<file path="config.mk">
export PLATFORM = asap7
export DESIGN_NAME = traffic_ctrl_nway
export DESIGN_NICKNAME = d
export VERILOG_FILES = /design/src/rtl/traffic_ctrl_nway.sv
export SDC_FILE = /design/constraint.sdc
export NUM_CORES = 1
export LEC_CHECK = 0
export BUFFER_PORTS_ARGS = -buffer_cell BUFx4_ASAP7_75t_R
export CAP_MARGIN = 0
export CORE_MARGIN = 2
export CORE_UTILIZATION = 51
export CORNER = WC
export DETAILED_ROUTE_END_ITERATION = 8
export GPL_TIMING_DRIVEN = 0
export HOLD_SLACK_MARGIN = 15.0
export MAX_ROUTING_LAYER = M5
export PLACE_DENSITY = 0.8
export SLEW_MARGIN = 5
export SYNTH_ARGS = -nofsm -noshare
export SYNTH_HDL_FRONTEND = slang
export SYNTH_SLANG_ARGS = --single-unit
</file>
<file path="constraint.sdc">
# times in ps, capacitances in fF
create_clock -name clk -period 406 [get_ports clk]
set_clock_uncertainty 15 [all_clocks]
set_input_delay 40.6 -clock clk [delete_from_list [all_inputs] [get_ports clk]]
set_output_delay 40.6 -clock clk [all_outputs]
set_load 1 [all_outputs]
</file>
<file path="src/rtl/traffic_ctrl_nway.sv">
// N-approach sensor-actuated signal controller: round-robin service of latched
// demand, green extension on the serving approach's sensor, capped green.
module traffic_ctrl_nway #(
    parameter int unsigned NUM_WAYS  = 4,
    parameter int unsigned CNT_W     = 8,
    parameter int unsigned GREEN_MIN = 10,
    parameter int unsigned GREEN_MAX = 30,
    parameter int unsigned YELLOW_T  = 3,
    parameter int unsigned ALLRED_T  = 2,
    localparam int unsigned IDX_W    = (NUM_WAYS > 2) ? $clog2(NUM_WAYS) : 1
) (
    input  logic                    clk,
    input  logic                    rst_n,
    input  logic [NUM_WAYS-1:0]     SENSOR,
    output logic [3*NUM_WAYS-1:0]   lights,
    output logic [IDX_W-1:0]        active_way,
    output logic [1:0]              phase,
    output logic [CNT_W-1:0]        count
);

    typedef enum logic [1:0] {
        GREEN  = 2'b00,
        YELLOW = 2'b01,
        ALLRED = 2'b10
    } phase_t;

    localparam logic [CNT_W-1:0] MIN_LAST = CNT_W'(GREEN_MIN - 1);
    localparam logic [CNT_W-1:0] MAX_LAST = CNT_W'(GREEN_MAX - 1);
    localparam logic [CNT_W-1:0] Y_LAST   = CNT_W'(YELLOW_T - 1);
    localparam logic [CNT_W-1:0] AR_LAST  = CNT_W'(ALLRED_T - 1);
    localparam logic [3*NUM_WAYS-1:0] RST_LIGHTS = {{(NUM_WAYS-1){3'b100}}, 3'b001};

    phase_t                  state, state_nxt;
    logic [IDX_W-1:0]        way_nxt;
    logic [IDX_W-1:0]        next_way, next_way_nxt;
    logic [IDX_W-1:0]        sel_way;
    logic                    sel_valid;
    logic [CNT_W-1:0]        count_nxt;
    logic [NUM_WAYS-1:0]     req, req_nxt;
    logic [3*NUM_WAYS-1:0]   lights_nxt;

    assign phase = state;

    // Round-robin search of latched demand after the active approach; main road is the fallback
    always_comb begin
        int unsigned k;
        k         = 0;
        sel_valid = 1'b0;
        sel_way   = '0;
        for (int unsigned i = 1; i < NUM_WAYS; i++) begin
            k = (32'(active_way) + i) % NUM_WAYS;
            if (!sel_valid && k != 0 && req[IDX_W'(k)]) begin
                sel_valid = 1'b1;
                sel_way   = IDX_W'(k);
            end
        end
        if (!sel_valid && active_way != '0) begin
            sel_valid = 1'b1;
            sel_way   = '0;
        end
    end

    // Phase sequencing, demand latching and light decode
    always_comb begin
        state_nxt    = state;
        way_nxt      = active_way;
        next_way_nxt = next_way;
        count_nxt    = count;
        req_nxt      = req;
        lights_nxt   = RST_LIGHTS;

        case (state)
            GREEN: begin
                if (count >= MIN_LAST && sel_valid &&
                    (!SENSOR[active_way] || count == MAX_LAST)) begin
                    state_nxt    = YELLOW;
                    next_way_nxt = sel_way;
                    count_nxt    = '0;
                end else if (count != MAX_LAST) begin
                    count_nxt = count + CNT_W'(1);
                end
            end
            YELLOW: begin
                if (count == Y_LAST) begin
                    state_nxt = ALLRED;
                    count_nxt = '0;
                end else begin
                    count_nxt = count + CNT_W'(1);
                end
            end
            ALLRED: begin
                if (count == AR_LAST) begin
                    state_nxt = GREEN;
                    way_nxt   = next_way;
                    count_nxt = '0;
                end else begin
                    count_nxt = count + CNT_W'(1);
                end
            end
            default: begin
                state_nxt = GREEN;
                way_nxt   = '0;
                count_nxt = '0;
            end
        endcase

        // Own demand is never latched while green, including the first green cycle
        for (int unsigned k = 0; k < NUM_WAYS; k++) begin
            req_nxt[k] = req[k] | SENSOR[k];
            if ((state == GREEN && active_way == IDX_W'(k)) ||
                (state_nxt == GREEN && way_nxt == IDX_W'(k))) begin
                req_nxt[k] = 1'b0;
            end
            if (way_nxt == IDX_W'(k) && state_nxt == GREEN) begin
                lights_nxt[3*k +: 3] = 3'b001;
            end else if (way_nxt == IDX_W'(k) && state_nxt == YELLOW) begin
                lights_nxt[3*k +: 3] = 3'b010;
            end else begin
                lights_nxt[3*k +: 3] = 3'b100;
            end
        end
    end

    always_ff @(posedge clk) begin
        if (!rst_n) begin
            state      <= GREEN;
            active_way <= '0;
            next_way   <= '0;
            count      <= '0;
            req        <= '0;
            lights     <= RST_LIGHTS;
        end else begin
            state      <= state_nxt;
            active_way <= way_nxt;
            next_way   <= next_way_nxt;
            count      <= count_nxt;
            req        <= req_nxt;
            lights     <= lights_nxt;
        end
    end

endmodule
</file>
==> impl_metrics.py, run 1 <==
metrics = {
    "status": {
        "status": "finished with violations",
        "violations": "setup timing",
    },
    "setup_path": {
        "worstPathArrival_ps": 489,
        "r2r_cells": 8,
        "rrSetupSlack_ps": -42,
        "cp-start-kind": "flip-flop",
        "cp.required_ps": 446,
        "path_max_fanout": 7,
        "worstSetupPathType": "reg -> reg",
        "end_kind": "flip-flop",
        "r2r_start": "count[6]",
        "r2r_end": "lights[9]",
    },
    "power": {
        "powerDensity_nw_per_um2": 3960,
        "p_leak_nw": 543,
        "p_seq_share_pct": 53.8,
        "pwr-share-clk_pct": 31.3,
        "p_total_w": 0.000127,
        "p_int_w": 0.0000942,
        "comb_power_share_pct": 14.9,
        "power.switching_w": 0.0000327,
        "irDropWorstVdd_v": 0.000991,
        "power.share.switching_pct": 25.6,
    },
    "yosys": {
        "syn_inst": 181,
        "yosysSeqAreaShare_pct": 37.1,
        "ys_types": 35,
        "mappedNetlistNets": 187,
        "synth_top_flop_cell": "DFFHQNx1",
        "synth-seq-cells": 29,
        "avgSynthCellArea_um2": 0.126,
        "syn_area_um2": 22.8,
        "async_flop_share_pct": 0,
        "yosys_warnings": 1,
    },
    "timing": {
        "rsz0062_at_grt": "true",
        "drv_slew": 0,
        "fin_crit_ps": 448,
        "fmax_mhz": 2230,
        "setup_violations": 26,
        "tightest_slew_ps": 79.3,
        "tns_ps": -737,
        "finalCritPeriodShare_pct": 110,
        "hold_slack_ps": 15.8,
        "fin_ws_ps": -42.2,
        "slew_headroom_pct": 75.2,
        "hold_viol": 0,
    },
    "floorplan": {
        "io_pins": 30,
        "die_y_um": 10.7,
        "coreArea_um2": 42.7,
        "die-area_um2": 114,
        "die_x_um": 10.7,
        "initial_core_util_pct": 53.3,
        "rows": 24,
    },
    "global_routing": {
        "grt_pass1_wl_um": 813,
        "grt_start_max_net_pins": 11,
        "grt-ovfl-total": 0,
        "first_global_vias": 1750,
        "grt_usage_pct": 7.43,
    },
    "place": {
        "post-dp-hpwl_um": 361,
        "gp_congestion": 0.545,
        "dp_cells": 258,
        "io_buffer_count": 29,
    },
    "worst_hold_path": {
        "min_to": "req[3]",
        "hp-class": "in -> reg",
        "min_path_cells": 4,
        "min_from": "SENSOR[3]",
    },
    "clock_network": {
        "cts.sinks": 29,
        "cts_root_buf": "BUFx2",
        "path_clk_slew_ps": 46,
        "cts_buffers": 5,
        "cts_tree": "done",
        "clk_latency_ps": 76,
        "clk_path_buf_depth": 2,
        "cts.htree.levels": 2,
    },
    "route": {
        "vias": 1898,
        "drt-initial-drc-count": 26,
        "drt-total-wl_um": 550,
        "routed_via_density": 6.20,
        "drc_errors": 0,
        "drt_first_pass_iters": 3,
        "routedWlPerCell_um": 1.80,
        "ant_nets": 0,
    },
    "job": {
        "drv_cap": 0,
    },
    "finish": {
        "syn2layout_area_growth_pct": 41.2,
        "num_antenna_cells": 0,
        "fin_nets": 263,
        "final_common_cell": "BUFx2",
        "final_util_pct": 75.3,
        "drive_above_1_share_pct": 54.3,
        "final_cell_mix": "BUFx2 (35), INVx1 (29), DFFHQNx1 (29), BUFx4 (29)",
        "fin_cells": 306,
    },
}
[cell families (layout without fill, tap and decap cells)]
kind of cell / Yosys count / after routing / synth area share [%]
XOR/XNOR: 4 / 4 / 2.82
AND/OR/NAND/NOR: 64 / 64 / 27.0
buffers and inverters: 48 / 125 / 14.2
AO/OA/AOI/OAI: 36 / 36 / 18.9
flip-flops: 29 / 29 / 37.1
[critical path, cell delays in order (launching register included)]
cell and delay, ps:
DFFHQNx1 93, AND4x1 57, BUFx6f 34, AND3x4 42, AND4x1 45, AO221x1 36
BUFx6f 35, AND2x4 32, AND3x1 36
[synth_stat cells (2+ instances only)]
library cell   n  area, um2
AO21x1         8      0.700
NOR2x1         4      0.350
INVx1         30       1.31
BUFx2          5      0.365
OA211x2        7      0.816
OR2x2          4      0.350
OAI21x1        5      0.583
NAND2x1        6      0.525
OR3x1         10      0.875
INVx2          2      0.117
BUFx6f         8       1.17
AOI21x1        5      0.583
AND4x2         2      0.233
XNOR2x2        3      0.481
DFFHQNx1      29       8.46
AND2x2        10      0.875
OA21x2         4      0.408
AND3x1        18       1.57
AO221x1        2      0.292
AND4x1         4      0.408
[power by group through the flow]
stage / sequential [W] / combinational (W) / clock [W]
floorplan: 0.0000712 / 0.0000103 / 0
detailed placement: 0.0000714 / 0.0000135 / 0
global route: 0.0000686 / 0.0000196 / 0.0000419
global placement: 0.0000713 / 0.0000133 / 0
finish: 0.0000686 / 0.0000190 / 0.0000398
CTS: 0.0000685 / 0.0000166 / 0.0000395
[metal layers]
layer / track usage [%] / vias to the layer above / share of wire [%] / wire length (um)
M4: 2.90 / 22 / 9.8 / 54
M2: 10.6 / 1025 / 34 / 185
M7: - / - / 0 / 0
M1: - / 751 / - / -
M5: 1.95 / 0 / 3.1 / 17
M3: 12.2 / 100 / 53 / 293
M6: - / 0 / 0 / 0
[repair_timing]
action / in CTS / in global routing
setup buffers: 32 / 9
gates resized for setup: 10 / 9
hold buffers: 2 / 1
gates cloned: 0 / 0
setup endpoints to repair: 25 / 27
pin swaps: 16 / 18
hold endpoints to repair: 2 / 1
[sequential cells by signal, summed over array words and instances, names as in the netlist]
signal      cells
lights         12
count           8
req             3
active_way      2
next_way        2
phase           2
[layout make-up]
class	instances	area (um2)
repair buffers	73	6.90
clock buffers	7	0.554
fillers	170	10.5
well taps	48	1.40
plain buffers	11	1.36
inverters	33	1.55
multi-input cells	104	11.9
flip-flops and latches	29	8.46
clock inverters	1	0.0729
[how the worst max path moves through the flow]
| stage | cells past startpoint | slack [ps] | to | start |
|---|---|---|---|---|
| 2_1_floorplan | 8 | -47 | lights[1] | count[6] |
| 3_3_place_gp | 7 | -68 | lights[6] | count[4] |
| 3_5_place_dp | 7 | -73 | lights[6] | count[4] |
| 4_1_cts | 8 | -33 | lights[3] | count[1] |
| 5_1_grt | 8 | -52 | lights[9] | count[7] |
| 6_report | 8 | -42 | lights[9] | count[6] |
[metrics by stage]
step / instance area [um2] / worst slack (ps)
after floorplan: 23.0 / -46.5
after global routing: 32.1 / -51.6
final: 32.1 / -42.2
after CTS: 31.0 / -32.5
after detailed placement: 27.4 / -72.5
after global placement: 27.4 / -68.1
(Power assumes the default switching activity.)
==> inputs of run 2 (changes only) <==
==> constraint.sdc (replaced) <==
# times in ps, capacitances in fF
create_clock -name clk -period 406 [get_ports clk]
set_clock_uncertainty 15 [all_clocks]
set_input_delay 81.2 -clock clk [delete_from_list [all_inputs] [get_ports clk]]
set_output_delay 81.2 -clock clk [all_outputs]
set_load 1 [all_outputs]
==> run 2 against run 1 <==
  * The flow still finishes with violations (setup timing)
  * Total power barely moved
  * Clock power about the same
  * First-iteration DRC count up 50%
  * Die area stayed put
  * Worst hold slack gained 17 ps
  * Setup slack worse by 0.49 ps
  * Utilization is 0.41 points lower
  * Sequential power about the same
  * Final cell count shrank 0.98%
  * Largest power group unchanged
  * Critical path depth unchanged
==> impl_metrics.py, run 2 (same netlist as run 1, synthesis figures left out) <==
metrics = {
    "status": {
        "status": "finished with violations",
        "violations": "setup timing",
    },
    "finish": {
        "syn2layout_area_growth_pct": 40.4,
        "largest_reg_flops": 12,
        "multi_input_area_um2": 11.9,
        "fillerInstances": 183,
        "regArea_um2": 8.46,
        "final_common_cell": "BUFx2",
        "regMostFlops": "lights",
        "fin_nets": 260,
        "final_cell_mix": "BUFx2 (32), DFFHQNx1 (29), BUFx4 (29)",
        "reg.largest.list": "lights x12, count x8, req x3",
        "drive_above_1_share_pct": 54.5,
        "num_antenna_cells": 0,
        "final_util_pct": 74.9,
    },
    "clock_network": {
        "cts_root_buf": "BUFx2",
        "clk_path_buf_depth": 2,
        "cts.sinks": 29,
        "clk_latency_ps": 77,
        "cts_buffers": 5,
        "hold_buffers": 0,
        "cts.htree.levels": 2,
        "cts_tree": "done",
        "path_clk_slew_ps": 46,
    },
    "floorplan": {
        "initial_core_util_pct": 53.3,
        "coreArea_um2": 42.7,
        "die_x_um": 10.7,
        "io_pins": 30,
        "die-area_um2": 114,
        "die_y_um": 10.7,
        "rows": 24,
    },
    "route": {
        "drc_errors": 0,
        "ant_nets": 0,
        "drt_first_pass_iters": 4,
        "vias": 1919,
        "drt-total-wl_um": 562,
        "drt-initial-drc-count": 39,
        "routedWlPerCell_um": 1.85,
        "routed_via_density": 6.33,
    },
    "place": {
        "place_ws_ps": -72.5,
        "post-dp-hpwl_um": 361,
        "gp_congestion": 0.545,
        "io_buffer_count": 29,
    },
    "timing": {
        "finalCritPeriodShare_pct": 111,
        "setup_violations": 26,
        "rsz0062_at_grt": "true",
        "hold_viol": 0,
        "hold_slack_ps": 33.0,
        "slew_headroom_pct": 75.2,
        "fin_ws_ps": -42.7,
        "drv_slew": 0,
        "tightest_slew_ps": 79.4,
        "fin_crit_ps": 449,
        "fmax_mhz": 2230,
    },
    "power": {
        "p_leak_nw": 543,
        "powerDensity_nw_per_um2": 3980,
        "irDropWorstVdd_v": 0.00102,
    },
    "setup_path": {
        "worstPathArrival_ps": 490,
        "worstSetupPathType": "reg -> reg",
        "cp_cell_sequence": "AND4x1 -> BUFx6f -> AND3x4 -> AND4x1 -> AO221x1 -> BUFx6f -> AND2x4 -> AND3x1",
        "path_max_fanout": 7,
        "max_stage_delay_ps": 93,
        "critPathBufInv": 2,
        "end_kind": "flip-flop",
        "cp-start-kind": "flip-flop",
        "crit_path_top_delay_cell": "DFFHQNx1",
        "cp.required_ps": 448,
        "critPathTopFamily": "simple AND/OR/NAND/NOR gates",
    },
    "global_routing": {
        "m3_usage_pct": 12.0,
        "busiest_layer": "M3",
        "grt-ovfl-total": 0,
        "grtUsagem2_pct": 10.5,
        "first_global_vias": 1742,
        "grt_start_max_net_pins": 11,
        "grt_pass1_wl_um": 808,
        "grt_usage_pct": 7.39,
        "grtUsagem4_pct": 2.90,
    },
    "worst_hold_path": {
        "hp-class": "in -> reg",
    },
    "job": {
        "drv_cap": 0,
    },
}
## run 2: changes by cell type in the layout (fill, tap and decap cells not counted), sizes merged
cell,delta
BUF,-3
## run 2: worst register-to-register path, delay by kind of cell (launching register included)
family / cells / stage delay [ps]
compound gates: 1 / 36
buf+inv: 2 / 69
flops: 1 / 93
simple gates: 5 / 216
## run 2: worst paths after layout
kind,startpoint,end,slack (ps),cells after the start
hold reg to reg,next_way[0],next_way[0],101,2
setup / recovery,count[6],lights[9],-43,8
hold / removal,rst_n,phase[0],33,2
setup reg to reg,count[6],lights[9],-43,8
## run 2: per-stage QoR
stage          std cells  instance area, um2  setup TNS [ps]  total power [W]
2_1_floorplan        181                23.0            -506        0.0000815
3_3_place_gp         258                27.4            -932        0.0000846
3_5_place_dp         258                27.4            -995        0.0000849
4_1_cts              295                30.9            -449         0.000124
5_1_grt              303                32.0           -1023         0.000130
6_report             303                32.0            -786         0.000127
## run 2: metal layers
layer	routed length (um)	vias to the layer above
M7	0	-
M6	0	0
M5	22	0
M4	62	26
M3	294	143
M2	182	1005
M1	-	745
## run 2: layout make-up
type / count / area share (%)
tap: 48 / 4.38
inverter: 33 / 4.97
buffer: 11 / 4.24
clock buffer: 7 / 1.73
multi-input combinational: 104 / 37.1
timing repair buffer: 70 / 20.9
sequential: 29 / 26.4
clock inverter: 1 / 0.228
## run 2: what timing repair did
item	in CTS	in global routing
setup endpoints to repair	25	29
pin swaps	16	18
resized for setup	11	11
endpoints found under the hold margin	0	0
setup buffers	32	9
cloned	0	0
## run 2: power by group
| part | leakage, nW | switching, W | internal (W) |
|---|---|---|---|
| Clock | 8.60 | 0.0000241 | 0.0000160 |
| Combinational | 456 | 0.00000756 | 0.0000107 |
| Sequential | 78.2 | 0.00000128 | 0.0000672 |
| Total | 543 | 0.0000329 | 0.0000939 |
==> inputs of run 3 (changes only) <==
--- a/config.mk
+++ b/config.mk
@@ -5,16 +5,16 @@
 export SDC_FILE = /design/constraint.sdc
 export NUM_CORES = 1
 export LEC_CHECK = 0
-export BUFFER_PORTS_ARGS = -buffer_cell BUFx4_ASAP7_75t_R
 export CAP_MARGIN = 0
 export CORE_MARGIN = 2
-export CORE_UTILIZATION = 51
+export CORE_UTILIZATION = 56
 export CORNER = WC
 export DETAILED_ROUTE_END_ITERATION = 8
+export DONT_BUFFER_PORTS = 1
 export GPL_TIMING_DRIVEN = 0
 export HOLD_SLACK_MARGIN = 15.0
 export MAX_ROUTING_LAYER = M5
-export PLACE_DENSITY = 0.8
+export PLACE_DENSITY = 0.79
 export SLEW_MARGIN = 5
 export SYNTH_ARGS = -nofsm -noshare
 export SYNTH_HDL_FRONTEND = slang
==> run 3 against run 2 <==
  * The flow still finishes with violations (setup timing)
  * Critical path depth grew 1
  * Sequential power is essentially flat
  * Final cell count shrank 12%
  * Global-route usage is essentially flat
  * Die area shrank 5.6%
  * Largest cell class unchanged
  * Largest power group unchanged
  * Highest routed layer unchanged
==> impl_metrics.py, run 3 (same netlist as run 1, synthesis figures left out) <==
metrics = {
    "setup_path": {
        "end_kind": "flip-flop",
        "worstPathArrival_ps": 483,
        "rrSetupSlack_ps": -39,
        "cp-start-kind": "flip-flop",
        "cp.required_ps": 444,
        "path_max_fanout": 5,
        "r2r_cells": 9,
        "worstSetupPathType": "reg -> reg",
        "r2r_start": "count[2]",
        "r2r_end": "lights[1]",
    },
    "floorplan": {
        "die_y_um": 10.4,
        "io_pins": 30,
        "initial_core_util_pct": 58.0,
        "die_x_um": 10.4,
        "coreArea_um2": 39.2,
        "die-area_um2": 108,
        "rows": 23,
    },
    "global_routing": {
        "first_global_vias": 1618,
        "grt-ovfl-total": 0,
        "grt_start_max_net_pins": 11,
        "grt_usage_pct": 7.44,
        "grt_pass1_wl_um": 796,
    },
    "finish": {
        "regMostFlops": "lights",
        "num_antenna_cells": 0,
        "fin_nets": 227,
        "final_common_cell": "BUFx2",
        "final_cell_mix": "BUFx2 (30), INVx1 (29), DFFHQNx1 (29)",
        "reg.largest.list": "lights x12, count x8, req x3",
        "drive_above_1_share_pct": 45.5,
        "largest_reg_flops": 12,
        "syn2layout_area_growth_pct": 24.8,
    },
    "route": {
        "drt-total-wl_um": 496,
        "drc_errors": 0,
        "drt-initial-drc-count": 34,
        "drt_first_pass_iters": 2,
        "routedWlPerCell_um": 1.85,
        "vias": 1737,
        "ant_nets": 0,
        "routed_via_density": 6.48,
    },
    "clock_network": {
        "clk_path_buf_depth": 2,
        "cts.htree.levels": 2,
        "cts.sinks": 29,
        "cts_root_buf": "BUFx2",
        "clk_latency_ps": 75,
        "cts_buffers": 5,
        "cts_tree": "done",
        "path_clk_slew_ps": 46,
    },
    "timing": {
        "drv_slew": 0,
        "rsz0062_at_grt": "true",
        "fin_crit_ps": 445,
        "hold_viol": 0,
        "slew_headroom_pct": 74.4,
        "fmax_mhz": 2250,
        "setup_violations": 25,
        "fin_ws_ps": -39.4,
        "finalCritPeriodShare_pct": 110,
        "tns_ps": -558,
        "tightest_slew_ps": 81.8,
    },
    "power": {
        "p_seq_share_pct": 50.6,
        "p_leak_nw": 433,
        "p_int_w": 0.000104,
        "pwr-share-clk_pct": 37.6,
        "irDropWorstVdd_v": 0.00188,
        "p_total_w": 0.000135,
        "power.share.switching_pct": 22.9,
        "comb_power_share_pct": 11.8,
        "power.switching_w": 0.0000309,
        "powerDensity_nw_per_um2": 4750,
    },
    "place": {
        "io_buffer_count": 0,
        "post-dp-hpwl_um": 337,
        "gp_congestion": 0.571,
        "place_ws_ps": -69.0,
    },
    "worst_hold_path": {
        "min_path_cells": 2,
        "min_from": "rst_n",
        "min_to": "phase[0]",
        "hp-class": "in -> reg",
    },
    "status": {
        "status": "finished with violations",
        "violations": "setup timing",
    },
    "job": {
        "drv_cap": 0,
    },
}
==> run 3: per-layer routing <==
metal  wire [um]  GRT usage (%)  vias up
M7             0              -        -
M6             0              -        0
M5            17           1.63        0
M4            59           3.58       22
M3           246           11.8      106
M2           172           10.7      930
M1             -              -      679
==> run 3: worst max-delay path: stages, from the launching register on <==
cell	delay (ps)
DFFHQNx1	89
BUFx6f	37
BUFx6f	26
AO31x2	33
AOI21x1	16
OA31x2	45
AND3x1	41
BUFx6f	32
OA21x2	43
AND3x2	44
==> run 3: power groups by stage <==
stage / registers [W] / logic (W) / clock network, W
after global routing: 0.0000684 / 0.0000164 / 0.0000530
after detailed placement: 0.0000713 / 0.0000114 / 0
after CTS: 0.0000683 / 0.0000151 / 0.0000509
final: 0.0000683 / 0.0000160 / 0.0000508
after floorplan: 0.0000712 / 0.0000103 / 0
after global placement: 0.0000713 / 0.0000112 / 0
==> run 3: cell type report <==
class                   count  area [um2]
clock buffers               8       0.846
repair buffers             36        3.19
plain buffers              12        1.44
fillers                   186        10.8
flip-flops and latches     29        8.46
well taps                  46        1.34
inverters                  33        1.59
multi-input cells         104        11.6
==> run 3: stage by stage <==
| stage | std cells | hold WS, ps | instance area [um2] | util [%] |
|---|---|---|---|---|
| after floorplan | 181 | 93.7 | 23.0 | - |
| after global placement | 227 | 97.8 | 24.3 | 62.1 |
| after detailed placement | 227 | 99.1 | 24.3 | 62.1 |
| after CTS | 263 | 15.4 | 28.0 | 71.3 |
| after global routing | 268 | 17.1 | 28.4 | 72.5 |
| final | 268 | 22.7 | 28.4 | 72.5 |
==> run 3: what timing repair did <==
action / CTS / global route
pin swaps: 23 / 10
hold buffers: 1 / 2
endpoints found under the hold margin: 1 / 2
gates resized for setup: 14 / 6
setup endpoints to repair: 25 / 27
setup buffers: 29 / 4
==> run 3: how the worst max path moves through the flow <==
stage / slack (ps) / start / cells past startpoint / to
3_5_place_dp: -69 / count[4] / 7 / lights[6]
5_1_grt: -48 / active_way[0] / 8 / req[1]
4_1_cts: -36 / active_way[1] / 9 / req[1]
6_report: -39 / count[2] / 9 / lights[1]
3_3_place_gp: -67 / count[4] / 7 / lights[6]
2_1_floorplan: -47 / count[6] / 8 / lights[1]
